<file path="src/rtl/commit_ctrl_pkg.sv">
// Shared retirement definitions: ROB index width, head entry
// type encodings and the commit sequencer state encoding.
package commit_ctrl_pkg;

   localparam int ROB_WIDTH = 4;

   localparam logic [1:0] TYPE_REG    = 2'd0;
   localparam logic [1:0] TYPE_STORE  = 2'd1;
   localparam logic [1:0] TYPE_BRANCH = 2'd2;
   localparam logic [1:0] TYPE_HALT   = 2'd3;

   typedef enum logic [2:0] {
      ST_RUN,
      ST_STORE_WAIT,
      ST_PRE_FLUSH,
      ST_FLUSH,
      ST_HALT
   } state_e;

endpackage

</file>
<file path="src/rtl/commit_ctrl.sv">
// In-order retirement sequencer: pops the ROB head, drives the
// register commit port, store release handshake and flush pulse.
module commit_ctrl
   import commit_ctrl_pkg::*;
#(
   parameter int FLUSH_CYCLES = 2
) (
   input  logic                 clk_in,
   input  logic                 rst_in,
   input  logic                 rdy_in,
   input  logic                 head_valid,
   input  logic                 head_ready,
   input  logic [ROB_WIDTH-1:0] head_rob_id,
   input  logic [1:0]           head_type,
   input  logic [4:0]           head_rd,
   input  logic [31:0]          head_val,
   input  logic                 head_mispredict,
   input  logic [31:0]          head_target,
   output logic                 head_pop,
   output logic [4:0]           commit_reg_id,
   output logic [31:0]          commit_val,
   output logic [ROB_WIDTH-1:0] commit_rob_id,
   output logic                 store_req,
   output logic [ROB_WIDTH-1:0] store_rob_id,
   input  logic                 store_ack,
   output logic                 clear,
   output logic [31:0]          clear_pc,
   output logic                 halted,
   output logic [31:0]          retire_count
);

   localparam logic [3:0] FLUSH_LOAD = 4'(FLUSH_CYCLES - 1);

   state_e               state_q, state_d;
   logic [3:0]           cnt_q, cnt_d;
   logic [31:0]          target_q, target_d;
   logic [4:0]           commit_reg_id_q, commit_reg_id_d;
   logic [31:0]          commit_val_q, commit_val_d;
   logic [ROB_WIDTH-1:0] commit_rob_id_q, commit_rob_id_d;
   logic                 store_req_q, store_req_d;
   logic [ROB_WIDTH-1:0] store_rob_id_q, store_rob_id_d;
   logic                 clear_q, clear_d;
   logic [31:0]          clear_pc_q, clear_pc_d;
   logic                 halted_q, halted_d;
   logic [31:0]          retire_count_q, retire_count_d;
   logic                 pop;
   logic                 take;

   always_comb begin
      state_d         = state_q;
      cnt_d           = cnt_q;
      target_d        = target_q;
      commit_reg_id_d = '0;
      commit_val_d    = commit_val_q;
      commit_rob_id_d = commit_rob_id_q;
      store_req_d     = store_req_q;
      store_rob_id_d  = store_rob_id_q;
      clear_d         = 1'b0;
      clear_pc_d      = '0;
      halted_d        = halted_q;
      pop             = 1'b0;
      take            = head_valid && head_ready;

      unique case (state_q)
         ST_RUN: begin
            if (take) begin
               unique case (head_type)
                  TYPE_STORE: begin
                     store_req_d    = 1'b1;
                     store_rob_id_d = head_rob_id;
                     state_d        = ST_STORE_WAIT;
                  end
                  TYPE_HALT: begin
                     pop      = 1'b1;
                     halted_d = 1'b1;
                     state_d  = ST_HALT;
                  end
                  TYPE_REG, TYPE_BRANCH: begin
                     pop             = 1'b1;
                     commit_reg_id_d = head_rd;
                     commit_val_d    = head_val;
                     commit_rob_id_d = head_rob_id;
                     if (head_type == TYPE_BRANCH && head_mispredict) begin
                        target_d = head_target;
                        state_d  = ST_PRE_FLUSH;
                     end
                  end
               endcase
            end
         end
         ST_STORE_WAIT: begin
            if (store_ack) begin
               pop         = 1'b1;
               store_req_d = 1'b0;
               state_d     = ST_RUN;
            end
         end
         // link write is visible this cycle; clear follows so it is kept
         ST_PRE_FLUSH: begin
            clear_d    = 1'b1;
            clear_pc_d = target_q;
            cnt_d      = FLUSH_LOAD;
            state_d    = ST_FLUSH;
         end
         ST_FLUSH: begin
            if (cnt_q == '0) begin
               state_d = ST_RUN;
            end else begin
               cnt_d = cnt_q - 4'd1;
            end
         end
         ST_HALT: begin
            store_req_d = 1'b0;
         end
         default: begin
            state_d = ST_RUN;
         end
      endcase

      retire_count_d = retire_count_q + 32'(pop);
   end

   always_ff @(posedge clk_in) begin
      if (rst_in) begin
         state_q         <= ST_RUN;
         cnt_q           <= '0;
         target_q        <= '0;
         commit_reg_id_q <= '0;
         commit_val_q    <= '0;
         commit_rob_id_q <= '0;
         store_req_q     <= 1'b0;
         store_rob_id_q  <= '0;
         clear_q         <= 1'b0;
         clear_pc_q      <= '0;
         halted_q        <= 1'b0;
         retire_count_q  <= '0;
      end else if (rdy_in) begin
         state_q         <= state_d;
         cnt_q           <= cnt_d;
         target_q        <= target_d;
         commit_reg_id_q <= commit_reg_id_d;
         commit_val_q    <= commit_val_d;
         commit_rob_id_q <= commit_rob_id_d;
         store_req_q     <= store_req_d;
         store_rob_id_q  <= store_rob_id_d;
         clear_q         <= clear_d;
         clear_pc_q      <= clear_pc_d;
         halted_q        <= halted_d;
         retire_count_q  <= retire_count_d;
      end
   end

   assign head_pop      = pop && rdy_in;
   assign commit_reg_id = commit_reg_id_q;
   assign commit_val    = commit_val_q;
   assign commit_rob_id = commit_rob_id_q;
   assign store_req     = store_req_q;
   assign store_rob_id  = store_rob_id_q;
   assign clear         = clear_q;
   assign clear_pc      = clear_pc_q;
   assign halted        = halted_q;
   assign retire_count  = retire_count_q;

endmodule

</file>
<file path="config.mk">
export PLATFORM = ihp-sg13g2
export DESIGN_NAME = commit_ctrl
export DESIGN_NICKNAME = d
export VERILOG_FILES = /design/src/rtl/commit_ctrl_pkg.sv /design/src/rtl/commit_ctrl.sv
export SDC_FILE = /design/constraint.sdc
export NUM_CORES = 1
export LEC_CHECK = 0
export BUFFER_PORTS_ARGS = -buffer_cell sg13g2_buf_4
export CAP_MARGIN = 0
export CORE_MARGIN = 24
export CORE_UTILIZATION = 53
export DETAILED_ROUTE_END_ITERATION = 7
export PLACE_DENSITY = 0.82
export SLEW_MARGIN = 0
export SYNTH_ARGS = -nofsm -noshare
export SYNTH_HDL_FRONTEND = slang
export SYNTH_SLANG_ARGS = --single-unit
</file>
<file path="constraint.sdc">
create_clock -name clk_in -period 1.36 [get_ports clk_in]
set_input_delay 0.272 -clock clk_in [delete_from_list [all_inputs] [get_ports clk_in]]
set_output_delay 0.272 -clock clk_in [all_outputs]
set_load 0.1 [all_outputs]
</file>
==> flow_metrics.tcl, run 1 <==
set metrics [dict create \
    path_cells "nand4_1 > nor4_2 > o21ai_1 > buf_4 > buf_8 > buf_16 > buf_16 > o21ai_1 > a21oi_1" \
    seq_area_frac_synth_pct 58.8 \
    crit_path_end_kind "flip-flop" \
    cp.arrival_ns 1.61 \
    hp-class "in2reg" \
    synth_top_flop_cell "dfrbpq_1" \
    cts_hold_buf 0 \
    critPathKind "reg2reg" \
    ys_types 33 \
    synthToLayoutAreaGrowth_pct 49.1 \
    start_kind "flip-flop" \
    syn_inst 718 \
    clock.fmax_mhz 730 \
    overflow 0 \
    io_buffer_count 194 \
    worst_hold_slack_ns 0.0672 \
    die_h_um 202 \
    p_leak_nw 448 \
    diodes 0 \
    p_total_w 0.0117 \
    maxCapViolations 0 \
    grt_setup_unrepaired "true" \
    wl_per_cell_um 25.2 \
    clk_latency_ns 0.37 \
    cts-root-buf "buf_8" \
    coreArea_um2 23300 \
    cts-buffers-inserted 49 \
    worst_slew_pin_slew_ns 0.221 \
    synth_area_per_cell_um2 17.5 \
    cts_buffer_depth 3 \
    start_util_pct 54.0 \
    grt_pass1_wl_um 44500 \
    timing.final.crit_share_pct 101 \
    die_w_um 202 \
    dr.first_iter.drc_count 362 \
    groute.usage.overall_pct 9.38 \
    n_tap_cell 0 \
    drt-vias-per-instance 5.40 \
    tns_ns -0.0154 \
    place.gp.congestion 0.605 \
    drt_first_pass_iters 4 \
    finalClockSkew_ns 0.00522 \
    htreeDepth 5 \
    routed_wl_um 29600 \
    dp_hpwl_um 22800 \
    row_count 40 \
    crit_buf_inv 4 \
    dp_slack_ns -0.174 \
    antenna_found_initial 0 \
    status "finished, violations left" \
    synth_seq_cells 151 \
    crit_path_max_incr_delay_ns 0.22 \
    drv_fanout 1 \
    drive_gt1_share_pct 28.9 \
    finalMaxSlewViolations 0 \
    powerDensity_nw_per_um2 621 \
    drc 0 \
    final_net_count 1252 \
    slew_headroom_pct 91.2 \
    clk_pin_slew_ns 0.03 \
    critical_path.top_delay_family "simple AND/OR/NAND/NOR gates" \
    grt_pass1_vias 6515 \
    violations "max-fanout violations, negative setup slack" \
    cts_tree "done" \
    setup_viol 2 \
    ys_warn_count 1 \
    crit_slowest_cell "nor4_2" \
    clock-sinks 151 \
    die_area_um2 40800 \
    finalWorstSetupSlack_ns -0.00943 \
    vias 6362 \
    syn-cell-area_um2 12600 \
    fin_crit_ns 1.37 \
    final_cell_mix "buf_4, tiehi, nand2_1, dfrbpq_1, a21oi_1" \
    crit_fanout 8 \
    detail-route-antenna-nets 0 \
    hold_viol 0 \
    grt_max_degree 17 \
    final_common_cell "buf_4" \
    io_pins 195 \
    worstPathRequired_ns 1.60 \
    peakVddDrop_uv 5850 \
]
[routing by layer]
layer,wire length [µm],vias to the layer above,GRT usage (%)
Metal5,0,-,0
Metal4,638,0,0.0533
Metal3,13200,123,15.1
Metal2,15800,2906,23.2
Metal1,-,3333,-
[worst register-to-register path, stage delays in order, from the launching register on]
cell and delay (ns):
dfrbpq_2 0.20, nand4_1 0.18, nor4_2 0.22, o21ai_1 0.10
buf_4 0.11, buf_8 0.08, buf_16 0.08, buf_16 0.07
o21ai_1 0.12, a21oi_1 0.09
[repair_timing]
action	4_1_cts	5_1_grt
pin swaps	10	22
setup buffers	10	10
setup endpoints to repair	16	32
gates resized for setup	9	16
[synth_stat cells, types with 10 or more instances]
cell type  count  share of area [%]
a22oi_1       37                3.2
a21oi_1      105                7.6
nand2_2       30                2.6
buf_1         35                2.0
nand4_1       17                1.5
dfrbpq_1     151                 59
nand2_1      124                7.2
o21ai_1       37                2.7
or3_1         19                1.9
nor2_1        56                3.2
buf_2         10               0.72
nand3_1       10               0.72
inv_1         17               0.74
[cell type report]
cell class	instances	area (µm²)
Sequential cell	151	7450
Clock buffer	50	1510
Timing Repair Buffer	308	4020
Multi-Input combinational cell	492	4550
Inverter	17	92.5
Clock inverter	9	49.0
Tie cell	151	1100
Fill cell	898	4530
[per-stage QoR]
stage / cells / area (µm²) / utilization, %
floorplan: 868 / 13700 / -
global placement: 1098 / 16800 / 72.3
detailed placement: 1099 / 16900 / 72.3
CTS: 1168 / 18500 / 79.5
global route: 1178 / 18800 / 80.6
finish: 1178 / 18800 / 80.6
[power breakdown]
group          internal (W)  switching (W)  total, W
Clock               0.00351        0.00155   0.00506
Sequential          0.00607      0.0000157   0.00609
Combinational      0.000203       0.000313  0.000517
Total               0.00979        0.00187    0.0117
[final timing paths]
| check | start | to | depth (start not counted) | slack (ns) |
|---|---|---|---|---|
| max | retire_count[11] | retire_count[18] | 9 | -0.009 |
| min reg2reg | target_q[10] | target_q[10] | 2 | 0.30 |
| max reg2reg | retire_count[11] | retire_count[18] | 9 | -0.009 |
| min | head_target[4] | target_q[4] | 3 | 0.07 |
[state kept, by name (all words and copies together) (netlist names)]
name           count
commit_reg_id      5
cnt_q              4
commit_rob_id      4
commit_val        32
clear              1
retire_count      32
state_q            3
store_req          1
halted             1
clear_pc          32
target_q          32
store_rob_id       4
[cells by family (layout without fill, tap and decap cells)]
group | after synthesis | count (layout) | share of synthesized area [%]
AOI/OAI and AO/OA | 180 | 180 | 13.5
muxes | 7 | 7 | 1.01
and+or+nand+nor | 301 | 301 | 21.0
DFF | 151 | 151 | 58.8
xor gates and xnor gates | 4 | 4 | 0.461
buffers and inverters | 74 | 384 | 5.15
other | 1 | 151 | 0.0577
No activity file was read; power rests on OpenSTA's default activity.
==> inputs of run 2 (changes only) <==
Settings changed: CORE_UTILIZATION 53 to 40, PLACE_DENSITY 0.82 to 0.65.
==> flow_metrics.tcl, run 2 (synthesis results as in run 1) <==
set metrics [dict create \
    status "finished, violations left" \
    violations "max-fanout violations" \
    regToRegSetupSlack_ns 0.07 \
    drt_first_pass_iters 4 \
    crit_start "state_q[2]" \
    crit_path_end_kind "flip-flop" \
    clock.fmax_mhz 773 \
    design_area_um2 18700 \
    worstPathRequired_ns 1.61 \
    io_buffer_count 194 \
    cts_buffer_depth 3 \
    drive_gt1_share_pct 29.6 \
    clk_latency_ns 0.37 \
    critical_path.top_delay_family "buffers and inverters" \
    htreeDepth 5 \
    worst_slew_pin_slew_ns 0.255 \
    finalMaxSlewViolations 0 \
    cp_common_cell "buf_1" \
    finalClockSkew_ns 0.00581 \
    r2r_start "state_q[2]" \
    coreArea_um2 30800 \
    antenna_found_initial 0 \
    path_cells "nor2b_2 > nand4_1 > buf_1 > buf_1 > buf_1 > buf_1 > buf_1 > buf_1 > buf_1 > buf_1 > a21oi_2 > xnor2_1 > nor2_1" \
    crit_path_max_incr_delay_ns 0.20 \
    final_net_count 1255 \
    tns_ns 0 \
    final_cell_mix "buf_4, tiehi, nand2_1, dfrbpq_1, a21oi_1" \
    grt_max_degree 17 \
    row_count 46 \
    cts_hold_buf 0 \
    cp.arrival_ns 1.54 \
    diodes 0 \
    start_kind "flip-flop" \
    p_leak_nw 893 \
    dp_hpwl_um 23100 \
    wl_per_cell_um 24.6 \
    crit_slowest_cell "dfrbpq_2" \
    die_w_um 225 \
    synthToLayoutAreaGrowth_pct 48.7 \
    detail-route-antenna-nets 0 \
    vias 6115 \
    post-place-cells 1107 \
    grt_pass1_vias 6545 \
    grt_pass1_wl_um 44900 \
    crit_end "retire_count[6]" \
    routed_wl_um 29000 \
    crit_fanout 4 \
    hold_viol 0 \
    grt_setup_unrepaired "true" \
    die_h_um 225 \
    stdcell_count 1182 \
    cts_tree "done" \
    maxCapViolations 0 \
    critPathKind "reg2reg" \
    p_total_w 0.0117 \
    hp-class "in2reg" \
    final_common_cell "buf_4" \
    drt-vias-per-instance 5.17 \
    setup_viol 0 \
    cts-root-buf "buf_8" \
    reg2reg_depth 13 \
    powerDensity_nw_per_um2 624 \
    slew_headroom_pct 89.8 \
    groute.usage.overall_pct 7.66 \
    peakVddDrop_uv 8110 \
    io_pins 195 \
    drv_fanout 1 \
    crit_buf_inv 8 \
    critical_path_depth 13 \
    overflow 0 \
    postPlaceCellArea_um2 17000 \
    place.gp.congestion 0.585 \
    fin_crit_ns 1.29 \
    die_area_um2 50800 \
    drc 0 \
    fill_cells 1613 \
    clk_pin_slew_ns 0.02 \
    cts-buffers-inserted 49 \
    start_util_pct 40.9 \
    clock-sinks 151 \
    n_tap_cell 0 \
    worst_hold_slack_ns 0.0638 \
    timing.final.crit_share_pct 95.2 \
    r2r-end "retire_count[6]" \
    dr.first_iter.drc_count 265 \
]
## run 2: cell count changes in the layout (fill, tap and decap cells not counted)
cell	before	now
buf_16	19	16
buf_1	84	79
buf_2	12	20
buf_8	47	46
buf_4	196	201
## run 2: worst min path at each step
stage	startpoint	end	slack (ns)	cells after the start
6_report	head_target[15]	target_q[15]	0.06	3
5_1_grt	head_target[6]	target_q[6]	0.03	3
4_1_cts	head_target[24]	target_q[24]	0.04	3
3_5_place_dp	cnt_q[3]	cnt_q[3]	0.27	2
3_3_place_gp	cnt_q[3]	cnt_q[3]	0.27	2
2_1_floorplan	cnt_q[3]	cnt_q[3]	0.26	2
## run 2: layer usage
metal   vias up  track usage [%]  routed length (µm)
Metal5        -                0                   0
Metal3       64             12.9               13700
Metal4        0                0                 262
Metal1     3347                -                   -
Metal2     2704             18.3               15000
## run 2: worst min-delay path: cells and delay by family
| kind | cells | cell delay [ns] |
|---|---|---|
| compound gates | 1 | 0.04 |
| buf+inv | 1 | 0.06 |
| simple gates | 1 | 0.02 |
## run 2: layout make-up
type | instances | area, µm² | share of cell area, %
sequential | 151 | 7450 | 39.8
multi-input combinational | 492 | 4550 | 24.3
timing repair buffer | 311 | 3960 | 21.2
clock buffer | 51 | 1520 | 8.11
tie | 151 | 1100 | 5.85
inverter | 17 | 92.5 | 0.494
clock inverter | 9 | 49.0 | 0.262
## run 2: report_power, final
group	total (W)	internal (W)	switching, W
clock	0.00507	0.00352	0.00155
combinational	0.000526	0.000214	0.000312
sequential	0.00608	0.00607	0.0000132
## run 2: repair_timing
action / CTS / global route
cloned: 0 / 0
pin swaps: 3 / 6
setup endpoints to repair: 1 / 50
resized for setup: 2 / 5
setup buffers: 11 / 5
## run 2: stage by stage
stage | utilization (%) | worst slack, ns
after floorplan | - | -0.00173
after global placement | 55.2 | -0.0375
after detailed placement | 55.2 | -0.0662
after CTS | 60.6 | 0.00391
after global routing | 60.8 | -0.0262
final | 60.8 | 0.0657
==> inputs of run 3 (changes only) <==
Settings changed: CORE_UTILIZATION 40 to 35, PLACE_DENSITY 0.65 to 0.58, SETUP_SLACK_MARGIN from default to 0.15.
==> flow_metrics.tcl, run 3 (synthesis results as in run 1) <==
set metrics [dict create \
    status "finished, violations left" \
    violations "max-fanout violations" \
    detail-route-antenna-nets 0 \
    worst_hold_slack_ns 0.0672 \
    grt_setup_unrepaired "true" \
    antenna_found_initial 0 \
    htreeDepth 5 \
    grt_max_degree 17 \
    dr_wl_metal3_um 14400 \
    hold_viol 0 \
    worst_slew_pin_slew_ns 0.239 \
    start_kind "flip-flop" \
    place.gp.congestion 0.575 \
    dp_hpwl_um 23300 \
    path_cells "buf_8 > nor2b_2 > nand3_1 > nand2_2 > buf_8" \
    finalMaxSlewViolations 0 \
    wl_per_cell_um 25.3 \
    final_util_pct 56.5 \
    coreArea_um2 35100 \
    regArea_um2 7450 \
    crit_path_max_incr_delay_ns 0.20 \
    vias 6225 \
    clock.fmax_mhz 748 \
    synthToLayoutAreaGrowth_pct 57.6 \
    p_total_w 0.0117 \
    cts-root-buf "buf_8" \
    start_util_pct 35.8 \
    final_common_cell "buf_4" \
    cts-buffers-inserted 49 \
    drc 0 \
    dp_slack_ns -0.0531 \
    fill_cells 1900 \
    reg2reg_depth 9 \
    dr.first_iter.drc_count 206 \
    peakVddDrop_uv 11500 \
    row_count 49 \
    drive_gt1_share_pct 38.5 \
    crit_fanout 4 \
    min_path_cells 3 \
    die_area_um2 56500 \
    diodes 0 \
    worstPathRequired_ns 1.09 \
    setup_viol 0 \
    die_h_um 238 \
    cp_common_cell "buf_8" \
    clock-sinks 151 \
    final_net_count 1281 \
    drv_fanout 1 \
    hp-class "in2reg" \
    cts_hold_buf 0 \
    cp.arrival_ns 1.07 \
    fin_crit_ns 1.34 \
    metal2Wirelength_um 16000 \
    timing.final.crit_share_pct 98.4 \
    drt-vias-per-instance 5.16 \
    clk_latency_ns 0.37 \
    critPathKind "reg2out" \
    post-place-cells 1099 \
    stdcell_count 1207 \
    finalWorstSetupSlack_ns 0.0222 \
    cts_buffer_depth 3 \
    die_w_um 238 \
    groute.usage.overall_pct 6.98 \
    routed_wl_um 30600 \
    critical_path_depth 5 \
    final_cell_mix "buf_4, tiehi, dfrbpq_1, nand2_1, buf_1" \
    crit_buf_inv 2 \
    clk_pin_slew_ns 0.03 \
    maxCapViolations 0 \
    drt_first_pass_iters 4 \
    dr_wl_metal4_um 194 \
    grt_pass1_wl_um 45600 \
    critical_path.top_delay_family "simple AND/OR/NAND/NOR gates" \
    slew_headroom_pct 90.5 \
    crit_path_end_kind "output port" \
    io_buffer_count 194 \
    n_tap_cell 0 \
    io_pins 195 \
    multiInputGateArea_um2 4970 \
    powerDensity_nw_per_um2 591 \
    grt_pass1_vias 6488 \
    crit_slowest_cell "dfrbpq_2" \
    finalClockSkew_ns 0.00535 \
    cts_tree "done" \
    overflow 0 \
    p_leak_nw 1120 \
]
## run 3: cell types whose count changed in the layout (fill, tap and decap cells not counted), sizes merged
| cell | before | now |
|---|---|---|
| buf | 362 | 387 |
## run 3: repair_timing
action / CTS / global route
pin swaps: 15 / 74
endpoints found under the setup margin: 75 / 110
setup buffers: 23 / 26
resized for setup: 16 / 129
endpoints found under the hold margin: 0 / 0
## run 3: power by group
group	internal, W	total [W]	switching [W]
logic	0.000237	0.000568	0.000331
clock network	0.00351	0.00507	0.00156
registers	0.00607	0.00609	0.0000165
total	0.00982	0.0117	0.00191
## run 3: final cells by class
type | instances | area share, %
clock inverter | 9 | 0.247
clock buffer | 50 | 7.62
sequential | 151 | 37.6
tie | 151 | 5.53
timing repair buffer | 337 | 23.5
multi-input combinational | 492 | 25.1
inverter | 17 | 0.467
## run 3: metal layers
metal / global-route usage [%] / share of wire, % / vias up
Metal5: 0 / 0 / -
Metal4: 0 / 0.63 / 0
Metal3: 11.9 / 47 / 40
Metal2: 16.5 / 52 / 2787
Metal1: - / - / 3398
## run 3: worst paths after layout
check	startpoint	end	slack, ns
worst max register to register	state_q[2]	retire_count[11]	0.11
worst min-delay path	head_val[12]	commit_val[12]	0.07
worst min register to register	cnt_q[3]	cnt_q[3]	0.28
worst max-delay path	state_q[1]	head_pop	0.02
## run 3: worst reg2reg max path, stage by stage (launching register included)
cell and delay (ns):
dfrbpq_2 0.19, nor2b_2 0.07, buf_1 0.08, buf_2 0.07, and4_2 0.20, o21ai_1 0.07, buf_4 0.11, buf_8 0.09
or4_1 0.18, a21oi_2 0.07
## run 3: per-stage QoR
| step | instance area [µm²] | setup TNS [ns] |
|---|---|---|
| after floorplan | 13800 | 0 |
| after global placement | 17000 | 0 |
| after detailed placement | 17000 | -1.35 |
| after CTS | 18800 | -0.0446 |
| after global routing | 19800 | -0.104 |
| final | 19800 | 0 |
